==> src/rtl/sap1_pkg.sv <==
// Shared definitions for the SAP-1 derived datapath blocks: opcode encoding
// for the in-place register operations.
package sap1_pkg;

  localparam logic [1:0] OP_LOAD = 2'b00;
  localparam logic [1:0] OP_INC  = 2'b01;
  localparam logic [1:0] OP_DEC  = 2'b10;
  localparam logic [1:0] OP_SHL  = 2'b11;

endpackage : sap1_pkg

==> src/rtl/reg_op_alu.sv <==
// Combinational next-value logic for one register: given the current value,
// the opcode and the input data, produce the new register value and the
// carry / borrow / shift-out bit.
module reg_op_alu
  import sap1_pkg::*;
#(
  parameter int WIDTH = 8
) (
  input  logic [WIDTH-1:0] reg_in,
  input  logic [1:0]       op,
  input  logic [WIDTH-1:0] entrada,
  output logic [WIDTH-1:0] reg_next,
  output logic             cout_next
);

  // Select the operation result and its carry-out bit.
  always_comb begin
    reg_next  = reg_in;
    cout_next = 1'b0;
    case (op)
      OP_LOAD: begin
        reg_next  = entrada;
        cout_next = 1'b0;
      end
      OP_INC: begin
        {cout_next, reg_next} = {1'b0, reg_in} + {{WIDTH{1'b0}}, 1'b1};
      end
      OP_DEC: begin
        reg_next  = reg_in - {{(WIDTH-1){1'b0}}, 1'b1};
        cout_next = (reg_in == {WIDTH{1'b0}});
      end
      OP_SHL: begin
        reg_next  = {reg_in[WIDTH-2:0], entrada[0]};
        cout_next = reg_in[WIDTH-1];
      end
      default: begin
        reg_next  = reg_in;
        cout_next = 1'b0;
      end
    endcase
  end

endmodule : reg_op_alu

==> src/rtl/banco_registradores.sv <==
// Register bank derived from the SAP-1 B register: DEPTH registers of WIDTH
// bits, each modified in place (load/inc/dec/shl), with an ULA read port
// (optionally bypassed) and a gated bus read port.
module banco_registradores
  import sap1_pkg::*;
#(
  parameter int WIDTH  = 8,
  parameter int DEPTH  = 4,
  parameter int BYPASS = 0
) (
  input  logic                     CLK,
  input  logic                     CLR_n,
  input  logic                     Lb,
  input  logic [1:0]               op,
  input  logic [$clog2(DEPTH)-1:0] sel_esc,
  input  logic [WIDTH-1:0]         entrada,
  input  logic [$clog2(DEPTH)-1:0] sel_ula,
  output logic [WIDTH-1:0]         para_ula,
  input  logic                     Eb,
  input  logic [$clog2(DEPTH)-1:0] sel_bus,
  output logic [WIDTH-1:0]         saida_bus,
  output logic                     valido_ula,
  output logic                     cout,
  output logic                     zero
);

  logic [WIDTH-1:0] regs_q [DEPTH];
  logic [DEPTH-1:0] valid_q;
  logic             cout_q;

  logic [WIDTH-1:0] reg_d;
  logic             cout_d;
  logic             bypass_hit_s;

  reg_op_alu #(.WIDTH(WIDTH)) u_reg_op_alu (
    .reg_in    (regs_q[sel_esc]),
    .op        (op),
    .entrada   (entrada),
    .reg_next  (reg_d),
    .cout_next (cout_d)
  );

  // Storage, valid bits and carry flop; only the addressed register changes.
  always_ff @(posedge CLK or negedge CLR_n) begin
    if (!CLR_n) begin
      for (int i = 0; i < DEPTH; i++) begin
        regs_q[i] <= {WIDTH{1'b0}};
      end
      valid_q <= {DEPTH{1'b0}};
      cout_q  <= 1'b0;
    end else if (Lb) begin
      regs_q[sel_esc]  <= reg_d;
      valid_q[sel_esc] <= 1'b1;
      cout_q           <= cout_d;
    end
  end

  // Forwarding only when a write will really happen at the next edge, so a
  // reset in progress never leaks pending write data onto para_ula.
  assign bypass_hit_s = (BYPASS != 0) && Lb && CLR_n && (sel_ula == sel_esc);

  // Read muxes: ULA port (with optional forwarding) and the gated bus port.
  always_comb begin
    para_ula = regs_q[sel_ula];
    if (bypass_hit_s) begin
      para_ula = reg_d;
    end else begin
      para_ula = regs_q[sel_ula];
    end
    if (Eb) begin
      saida_bus = regs_q[sel_bus];
    end else begin
      saida_bus = {WIDTH{1'b0}};
    end
  end

  assign valido_ula = valid_q[sel_ula];
  assign cout       = cout_q;
  assign zero       = (para_ula == {WIDTH{1'b0}});

endmodule : banco_registradores
==> config.mk <==
export PLATFORM = ihp-sg13g2
export DESIGN_NAME = banco_registradores
export DESIGN_NICKNAME = d
export VERILOG_FILES = /design/src/rtl/sap1_pkg.sv /design/src/rtl/reg_op_alu.sv /design/src/rtl/banco_registradores.sv
export SDC_FILE = /design/constraint.sdc
export NUM_CORES = 1
export LEC_CHECK = 0
export ABC_AREA = 0
export BUFFER_PORTS_ARGS = -buffer_cell sg13g2_buf_2
export CORE_MARGIN = 17
export CORE_UTILIZATION = 40
export CTS_BUF_LIST = sg13g2_buf_8
export DETAILED_ROUTE_END_ITERATION = 8
export SLEW_MARGIN = 20
export SYNTH_ARGS = -nofsm -noshare
export SYNTH_HDL_FRONTEND = slang
export SYNTH_HIERARCHICAL = 1
export SYNTH_SLANG_ARGS = --single-unit
==> constraint.sdc <==
create_clock -name CLK -period 1.7 [get_ports CLK]
set_input_delay 0.255 -clock CLK [delete_from_list [all_inputs] [get_ports CLK]]
set_output_delay 0.255 -clock CLK [all_outputs]
set_load 0.05 [all_outputs]
==> flow_summary_export.csv, run 1 <==
group,metric,value,unit
run_status,status,"completed",
pwr,pwr-share-comb,37.0,%
detailed_routing,vias_per_cell,6.85,
sta,fmax,646,MHz
logic_synthesis,synthCells,215,
global_route,grtUsageTotal,6.37,%
detailed_routing,drt_iter0_markers,129,
setup_path,timing.rr.start,"regs_q[24]$_DFFE_PN0P_",
placed_design,dpl.hpwl,7160,um
logic_synthesis,syn_area_per_cell,22.0,um^2
setup_path,cpPeakStageDelay,250,ps
setup_path,critPathTopFamily,"multiplexers",
setup_path,required,1760,ps
cells_and_area,area_growth,11.0,%
cells_and_area,fillers,690,
setup_path,cp-end-kind,"flip-flop",
die,core,0.0115,mm^2
clock_network,cts_hold_buf,0,
detailed_routing,first_pass_iters,4,
setup_path,rr_worst_depth,8,
sta,period_share,91.0,%
global_route,grt_max_degree,9,
global_route,antenna_found_initial,0,
logic_synthesis,synth_area_leader_cell,"dfrbpq_1",
hold_path,min_to,"valid_q[1]$_DFFE_PN0P_",
sta,maxSlewViolCount,0,
global_route,grt-ovfl-total,0,
sta,rsz0062_at_grt,"no",
detailed_routing,wl_per_cell,32.6,um
hold_path,hp-class,"reg -> reg",
global_route,grt_pass1_wl,14000,um
sta,hold_viol,0,
setup_path,r2r_end,"regs_q[6]$_DFFE_PN0P_",
pwr,p_switching,0.00123,W
detailed_routing,postRouteAntennaNets,0,
sta,worstMarginPinSlew,311,ps
die,die-area,0.0204,mm^2
global_route,grt_pass1_vias,1984,
setup_path,path_cells,"buf_2 > mux4_1 > buf_2 > nand4_1 > buf_1 > nor3_1 > a221oi_1 > a21oi_1 > mux2_1",
clock_network,cts-root-buf,"buf_8",
detailed_routing,post-route-drc-count,0,
detailed_routing,wirelength,9300,um
clock_network,insertion_delay,170,ps
logic_synthesis,syn_area,0.00473,mm^2
clock_network,clk_pin_slew,30,ps
die,die_h,143,um
logic_synthesis,synth_top_cells_by_area,"dfrbpq_1, mux4_1, mux2_1",
setup_path,crit_path_top_delay_cell,"mux4_1",
job,maxCapViolCount,0,
hold_path,hold_depth,1,
pwr,leakage,419,nW
sta,drv_fanout,0,
clock_network,cts_tree,"built",
cells_and_area,final_nets,304,
clock_network,post-cts-setup-buffers,0,
pwr,peakVddDrop,0.00828,V
setup_path,cp_common_cell,"buf_2",
logic_synthesis,synth_cell_type_count,33,
clock_network,cts_max_level,3,
die,initial_core_util,41.2,%
cells_and_area,final_cell_mix,"buf_2, dfrbpq_1, mux2_1, buf_1, mux4_1",
cells_and_area,antennaDiodeCount,0,
sta,period_minus_slack,1550,ps
logic_synthesis,syn_nets,235,
setup_path,worstPathMaxFanout,7,
pwr,swShare,31.2,%
logic_synthesis,yosysWarnings,4,
logic_synthesis,yosysTopAreaCellShare,38.3,%
clock_network,cts_resized,0,
cells_and_area,layout-drive-gt1-share,20.4,%
setup_path,cp.arrival,1600,ps
setup_path,start_kind,"primary input",
placed_design,globalplace.congestion,0.494,
die,num_tap_cells,0,
cells_and_area,final_cells,285,
pwr,pwr-share-clk,15.7,%
clock_network,cts_made_buffers,9,
cells_and_area,final_common_cell,"buf_2",
logic_synthesis,ys_seq_elements,37,
logic_synthesis,ys.flop_type,"dfrbpq_1",
setup_path,critPathBufInv,3,
placed_design,post-place-cells,273,
pwr,seq_power_share,47.3,%
sta,setup_viol,0,
sta,finalClockSkew,1.21,ps
sta,slew_headroom,87.6,%
logic_synthesis,ys_seq_area_share,38.3,%
pwr,power_density,752,mW/mm^2
clock_network,clock-sinks,37,
die,io_pins,39,
pwr,p_int,0.00272,W
setup_path,path_class,"in -> reg",
placed_design,io_buffers,38,
setup_path,rrSetupSlack,180,ps
die,rows,28,
die,die_width,143,um
pwr,total_power,0.00395,W
hold_path,min_from,"valid_q[1]$_DFFE_PN0P_",
clock_network,cts_buffer_depth,2,
detailed_routing,via_count,1952,
==> sequential cells by signal, summed over array words and instances (netlist names) <==
name and flops:
cout 1, regs_q 32, valid_q 4
==> final cells by class <==
class	instances	area, um^2	area share [%]
clock inverter	3	16.3	0.311
inverter	6	32.7	0.622
multi-input combinational	156	2540	48.3
timing repair buffer	74	644	12.3
sequential	37	1810	34.5
clock buffer	9	212	4.04
==> metal layers <==
metal / vias to the layer above / track usage, % / wire length, um
Metal1: 1017 / - / -
Metal5: - / 0 / 0
Metal3: 45 / 10.2 / 4150
Metal4: 0 / 0.205 / 275
Metal2: 890 / 15.7 / 4870
==> synth_stat cells (6+ instances only) <==
master and instances:
a21oi_1 11, and2_1 12, dfrbpq_1 37, inv_1 6, mux2_1 33, mux4_1 26
nand2_1 6, nand3_1 7, nor2_1 7, nor2b_1 6, o21ai_1 14
==> kinds of logic after synthesis <==
logic type / after synthesis / share of synthesized area (%)
buf+inv: 22 / 8.13
simple gates: 63 / 12.8
xor+xnor: 2 / 0.613
compound gates: 32 / 6.59
mux: 59 / 33.6
flops: 37 / 38.3
==> how the worst max path moves through the flow <==
stage,from,to,slack (ps),cells past startpoint
floorplan,sel_esc[0],regs_q[22]$_DFFE_PN0P_,180,8
global placement,sel_esc[0],regs_q[23]$_DFFE_PN0P_,20,7
detailed placement,sel_esc[0],regs_q[22]$_DFFE_PN0P_,-20,9
CTS,sel_ula[0],zero,130,5
global route,sel_esc[0],regs_q[30]$_DFFE_PN0P_,40,9
finish,sel_esc[0],regs_q[6]$_DFFE_PN0P_,150,9
==> through the flow <==
| stage | area (um^2) | hold slack [ps] | TNS [ps] | worst slack (ps) | utilization, % |
|---|---|---|---|---|---|
| 2_1_floorplan | 4730 | 263 | 0 | 181 | - |
| 3_3_place_gp | 5030 | 277 | 0 | 24.0 | 43.8 |
| 3_5_place_dp | 5030 | 280 | -61.4 | -18.2 | 43.8 |
| 4_1_cts | 5250 | 289 | 0 | 131 | 45.8 |
| 5_1_grt | 5250 | 303 | 0 | 41.0 | 45.8 |
| 6_report | 5250 | 284 | 0 | 153 | 45.8 |
==> power groups by stage <==
| stage | Clock (W) | Combinational, W | Sequential, W |
|---|---|---|---|
| global route | 0.000667 | 0.00157 | 0.00190 |
| finish | 0.000622 | 0.00146 | 0.00187 |
| global placement | 0 | 0.00144 | 0.00186 |
| detailed placement | 0 | 0.00146 | 0.00187 |
| CTS | 0.000631 | 0.00147 | 0.00187 |
| floorplan | 0 | 0.00121 | 0.00178 |
(Power assumes the default switching activity.)
==> run 2: changes to the inputs <==
--- a/config.mk
+++ b/config.mk
@@ -11,6 +11,7 @@
 export CORE_UTILIZATION = 40
 export CTS_BUF_LIST = sg13g2_buf_8
 export DETAILED_ROUTE_END_ITERATION = 8
+export MAX_ROUTING_LAYER = Metal4
 export SLEW_MARGIN = 20
 export SYNTH_ARGS = -nofsm -noshare
 export SYNTH_HDL_FRONTEND = slang
==> flow_summary_export.csv, run 2 (synthesized netlist as in run 1, its figures left out) <==
group,metric,value,unit
sta,finalClockSkew,1.16,ps
setup_path,critPathTopFamily,"multiplexers",
cells_and_area,area_growth,11.0,%
pwr,power_density,752,mW/mm^2
pwr,peakVddDrop,0.00828,V
setup_path,rr_worst_depth,8,
setup_path,cp-end-kind,"flip-flop",
setup_path,cp.depth,9,
setup_path,worstPathMaxFanout,7,
sta,setup_viol,0,
clock_network,cts_max_level,3,
die,num_tap_cells,0,
sta,hold_viol,0,
sta,fmax,645,MHz
clock_network,cts_resized,0,
clock_network,clk_pin_slew,30,ps
die,die_width,143,um
detailed_routing,drt_iter0_markers,110,
die,io_pins,39,
hold_path,hp-class,"reg -> reg",
sta,slew_headroom,87.5,%
cells_and_area,final_common_cell,"buf_2",
clock_network,cts_tree,"built",
clock_network,cts_made_buffers,9,
detailed_routing,wirelength,9310,um
sta,maxSlewViolCount,0,
global_route,grt-ovfl-total,0,
die,rows,28,
global_route,grt_max_degree,9,
global_route,grt_pass1_vias,1996,
hold_path,hold_depth,1,
job,maxCapViolCount,0,
clock_network,clock-sinks,37,
setup_path,crit_path_top_delay_cell,"mux4_1",
setup_path,cpPeakStageDelay,250,ps
die,die_h,143,um
die,core,0.0115,mm^2
setup_path,path_cells,"buf_2 > mux4_1 > buf_2 > nand4_1 > buf_1 > nor3_1 > a221oi_1 > a21oi_1 > mux2_1",
placed_design,globalplace.congestion,0.611,
cells_and_area,final_cell_mix,"buf_2, dfrbpq_1, mux2_1, buf_1, mux4_1",
clock_network,insertion_delay,170,ps
cells_and_area,layout-drive-gt1-share,20.4,%
setup_path,start_kind,"primary input",
detailed_routing,via_count,1941,
cells_and_area,final_nets,304,
sta,fin_tns_setup,0,ps
cells_and_area,largest_register,"regs_q",
cells_and_area,final_cells,285,
placed_design,dpl.hpwl,7160,um
setup_path,critPathBufInv,3,
setup_path,path_class,"in -> reg",
sta,worstMarginPinSlew,313,ps
clock_network,cts-root-buf,"buf_8",
detailed_routing,postRouteAntennaNets,0,
global_route,grt_pass1_wl,14000,um
global_route,antenna_found_initial,0,
run_status,status,"completed",
die,die-area,0.0204,mm^2
sta,period_minus_slack,1550,ps
pwr,leakage,419,nW
detailed_routing,vias_per_cell,6.81,
clock_network,post-cts-setup-buffers,0,
setup_path,cp_common_cell,"buf_2",
cells_and_area,antennaDiodeCount,0,
clock_network,cts_hold_buf,0,
clock_network,cts_buffer_depth,2,
detailed_routing,first_pass_iters,4,
sta,rsz0062_at_grt,"no",
setup_path,required,1750,ps
cells_and_area,largest_register_ffs,32,
setup_path,cp.arrival,1600,ps
detailed_routing,post-route-drc-count,0,
placed_design,post-place-cells,273,
detailed_routing,wl_per_cell,32.7,um
die,initial_core_util,41.2,%
placed_design,io_buffers,38,
global_route,grtUsageTotal,8.83,%
sta,period_share,91.1,%
sta,drv_fanout,0,
-- run 2: cell counts in the layout (fill, tap and decap cells not counted) --
No cell type changed its count.
-- run 2: layout make-up --
cell class	count	area [um^2]
Multi-Input combinational cell	156	2540
Clock buffer	9	212
Fill cell	690	6230
Timing Repair Buffer	74	644
Inverter	6	32.7
Sequential cell	37	1810
Clock inverter	3	16.3
-- run 2: layer usage --
metal   track usage, %  vias to the layer above  wire length [um]
Metal4           0.205                        0               260
Metal5               -                        -                 0
Metal1               -                     1015                 -
Metal2            15.2                      882              4840
Metal3            10.5                       44              4210
-- run 2: worst paths after layout --
path	slack [ps]	end	start
setup / recovery	150	regs_q[22]$_DFFE_PN0P_	sel_esc[0]
hold reg to reg	290	valid_q[1]$_DFFE_PN0P_	valid_q[1]$_DFFE_PN0P_
max in group asynchronous	910	regs_q[31]$_DFFE_PN0P_	CLR_n
setup reg to reg	180	regs_q[22]$_DFFE_PN0P_	regs_q[8]$_DFFE_PN0P_
hold / removal	290	valid_q[1]$_DFFE_PN0P_	valid_q[1]$_DFFE_PN0P_
min in group asynchronous	330	regs_q[19]$_DFFE_PN0P_	CLR_n
-- run 2: stage by stage --
stage                     hold slack (ps)  util [%]  setup WS (ps)  total power (W)  area (um^2)
after floorplan                       263         -            181          0.00299         4730
after global placement                277      43.8           24.0          0.00331         5030
after detailed placement              280      43.8          -18.2          0.00333         5030
after CTS                             289      45.8            131          0.00396         5250
after global routing                  303      45.8           40.0          0.00414         5250
final                                 288      45.8            151          0.00395         5250
-- run 2: power by group --
group	switching [W]	internal, W
logic	0.000767	0.000697
clock network	0.000228	0.000393
registers	0.000237	0.00163
total	0.00123	0.00272
==> run 3: changes to the inputs <==
--- a/config.mk
+++ b/config.mk
@@ -6,12 +6,13 @@
 export NUM_CORES = 1
 export LEC_CHECK = 0
 export ABC_AREA = 0
-export BUFFER_PORTS_ARGS = -buffer_cell sg13g2_buf_2
+export BUFFER_PORTS_ARGS = -buffer_cell sg13g2_buf_1
 export CORE_MARGIN = 17
 export CORE_UTILIZATION = 40
 export CTS_BUF_LIST = sg13g2_buf_8
 export DETAILED_ROUTE_END_ITERATION = 8
 export MAX_ROUTING_LAYER = Metal4
+export SETUP_SLACK_MARGIN = 0.15
 export SLEW_MARGIN = 20
 export SYNTH_ARGS = -nofsm -noshare
 export SYNTH_HDL_FRONTEND = slang
==> flow_summary_export.csv, run 3 (synthesized netlist as in run 1, its figures left out) <==
group,metric,value,unit
run_status,status,"completed",
cells_and_area,final_cell_mix,"buf_1, dfrbpq_1, mux2_1, mux4_1, o21ai_1",
clock_network,cts_max_level,3,
sta,period_minus_slack,1490,ps
placed_design,globalplace.congestion,0.598,
sta,fmax,672,MHz
cells_and_area,final_common_cell,"buf_1",
die,die_width,143,um
setup_path,worstPathMaxFanout,8,
sta,hold_viol,0,
die,die_h,143,um
detailed_routing,post-route-drc-count,0,
sta,setup_viol,0,
clock_network,cts_buffer_depth,2,
detailed_routing,wl_per_cell,31.6,um
cells_and_area,area_growth,11.3,%
cells_and_area,largest_register_ffs,32,
global_route,busiest_layer,"Metal2",
sta,rsz0062_at_grt,"yes",
pwr,leakage,422,nW
clock_network,cts_made_buffers,9,
global_route,grt_max_degree,9,
global_route,gr-usage-metal3,11.0,%
global_route,antenna_found_initial,0,
cells_and_area,postLayoutCellArea,0.00527,mm^2
die,num_tap_cells,0,
die,rows,28,
detailed_routing,drt_iter0_markers,84,
placed_design,dpl.hpwl,6800,um
cells_and_area,final_nets,308,
cells_and_area,largest_register,"regs_q",
sta,worstMarginPinSlew,297,ps
die,die-area,0.0204,mm^2
global_route,grtUsageTotal,8.82,%
setup_path,start_kind,"primary input",
sta,slew_headroom,88.1,%
setup_path,required,1440,ps
global_route,grt_pass1_vias,2120,
setup_path,cp.arrival,1230,ps
cells_and_area,fillers,664,
clock_network,insertion_delay,170,ps
setup_path,cp-end-kind,"primary output",
cells_and_area,layout-drive-gt1-share,11.4,%
detailed_routing,vias_per_cell,6.88,
die,initial_core_util,41.2,%
clock_network,cts_tree,"built",
global_route,grt_pass1_wl,14200,um
cells_and_area,antennaDiodeCount,0,
die,io_pins,39,
placed_design,dpl_cell_area,0.00499,mm^2
setup_path,path_class,"in -> out",
sta,fin_tns_setup,0,ps
die,core,0.0115,mm^2
clock_network,clk_pin_slew,30,ps
global_route,grt-ovfl-total,0,
pwr,peakVddDrop,0.00648,V
clock_network,clock-sinks,37,
global_route,metal4_usage,0.0684,%
sta,finalClockSkew,2.34,ps
sta,period_share,87.6,%
clock_network,cts-root-buf,"buf_8",
detailed_routing,wirelength,9130,um
sta,drv_fanout,0,
sta,maxSlewViolCount,0,
job,maxCapViolCount,0,
detailed_routing,first_pass_iters,4,
placed_design,io_buffers,38,
hold_path,hp-class,"reg -> reg",
detailed_routing,postRouteAntennaNets,0,
detailed_routing,via_count,1987,
pwr,power_density,749,mW/mm^2
global_route,metal2_usage,14.8,%
-- run 3: changes by cell type in the layout (fill, tap and decap cells not counted), sizes merged --
cell / before / now
buf: 83 / 87
-- run 3: worst paths after layout --
check                                  startpoint                      to  slack [ps]  cells past startpoint
max in group asynchronous                   CLR_n  regs_q[27]$_DFFE_PN0P_         850                      3
hold reg to reg            valid_q[3]$_DFFE_PN0P_  valid_q[3]$_DFFE_PN0P_         290                      1
hold / removal             valid_q[3]$_DFFE_PN0P_  valid_q[3]$_DFFE_PN0P_         290                      1
setup / recovery                       sel_ula[0]                    zero         210                      6
min in group asynchronous                   CLR_n  regs_q[30]$_DFFE_PN0P_         430                      1
setup reg to reg           regs_q[10]$_DFFE_PN0P_  regs_q[29]$_DFFE_PN0P_         290                      8
-- run 3: area by class of cell --
| cell class | count | area [um^2] | area share (%) |
|---|---|---|---|
| inverters | 6 | 32.7 | 0.620 |
| clock inverters | 3 | 16.3 | 0.310 |
| clock buffers | 9 | 212 | 4.03 |
| flip-flops and latches | 37 | 1810 | 34.4 |
| multi-input cells | 156 | 2540 | 48.3 |
| repair buffers | 78 | 651 | 12.4 |
-- run 3: timing repair --
item	4_1_cts	5_1_grt
setup buffers	0	4
hold buffers	0	0
endpoints found under the setup margin	0	13
resized for setup	0	4
-- run 3: report_power, final --
| part | switching [W] | internal [W] |
|---|---|---|
| combinational | 0.000765 | 0.000679 |
| clock | 0.000245 | 0.000393 |
| sequential | 0.000232 | 0.00163 |
-- run 3: layer usage --
layer   part of all wire [%]  routed length [um]
Metal2                    52                4750
Metal4                   1.8                 164
Metal5                     0                   0
Metal3                    46                4220
-- run 3: worst max-delay path, cell delays in order --
cell and delay [ps]:
buf_1 70, buf_8 100, mux4_1 240, nor4_1 270, and2_1 190, buf_8 100
-- run 3: through the flow --
stage	total power (W)	std cells	util [%]	setup slack (ps)	hold slack, ps
2_1_floorplan	0.00299	215	-	181	263
3_3_place_gp	0.00326	273	43.4	-1.08	274
3_5_place_dp	0.00327	273	43.4	-13.3	282
4_1_cts	0.00392	285	45.4	166	290
5_1_grt	0.00414	289	45.9	119	317
6_report	0.00394	289	45.9	212	288
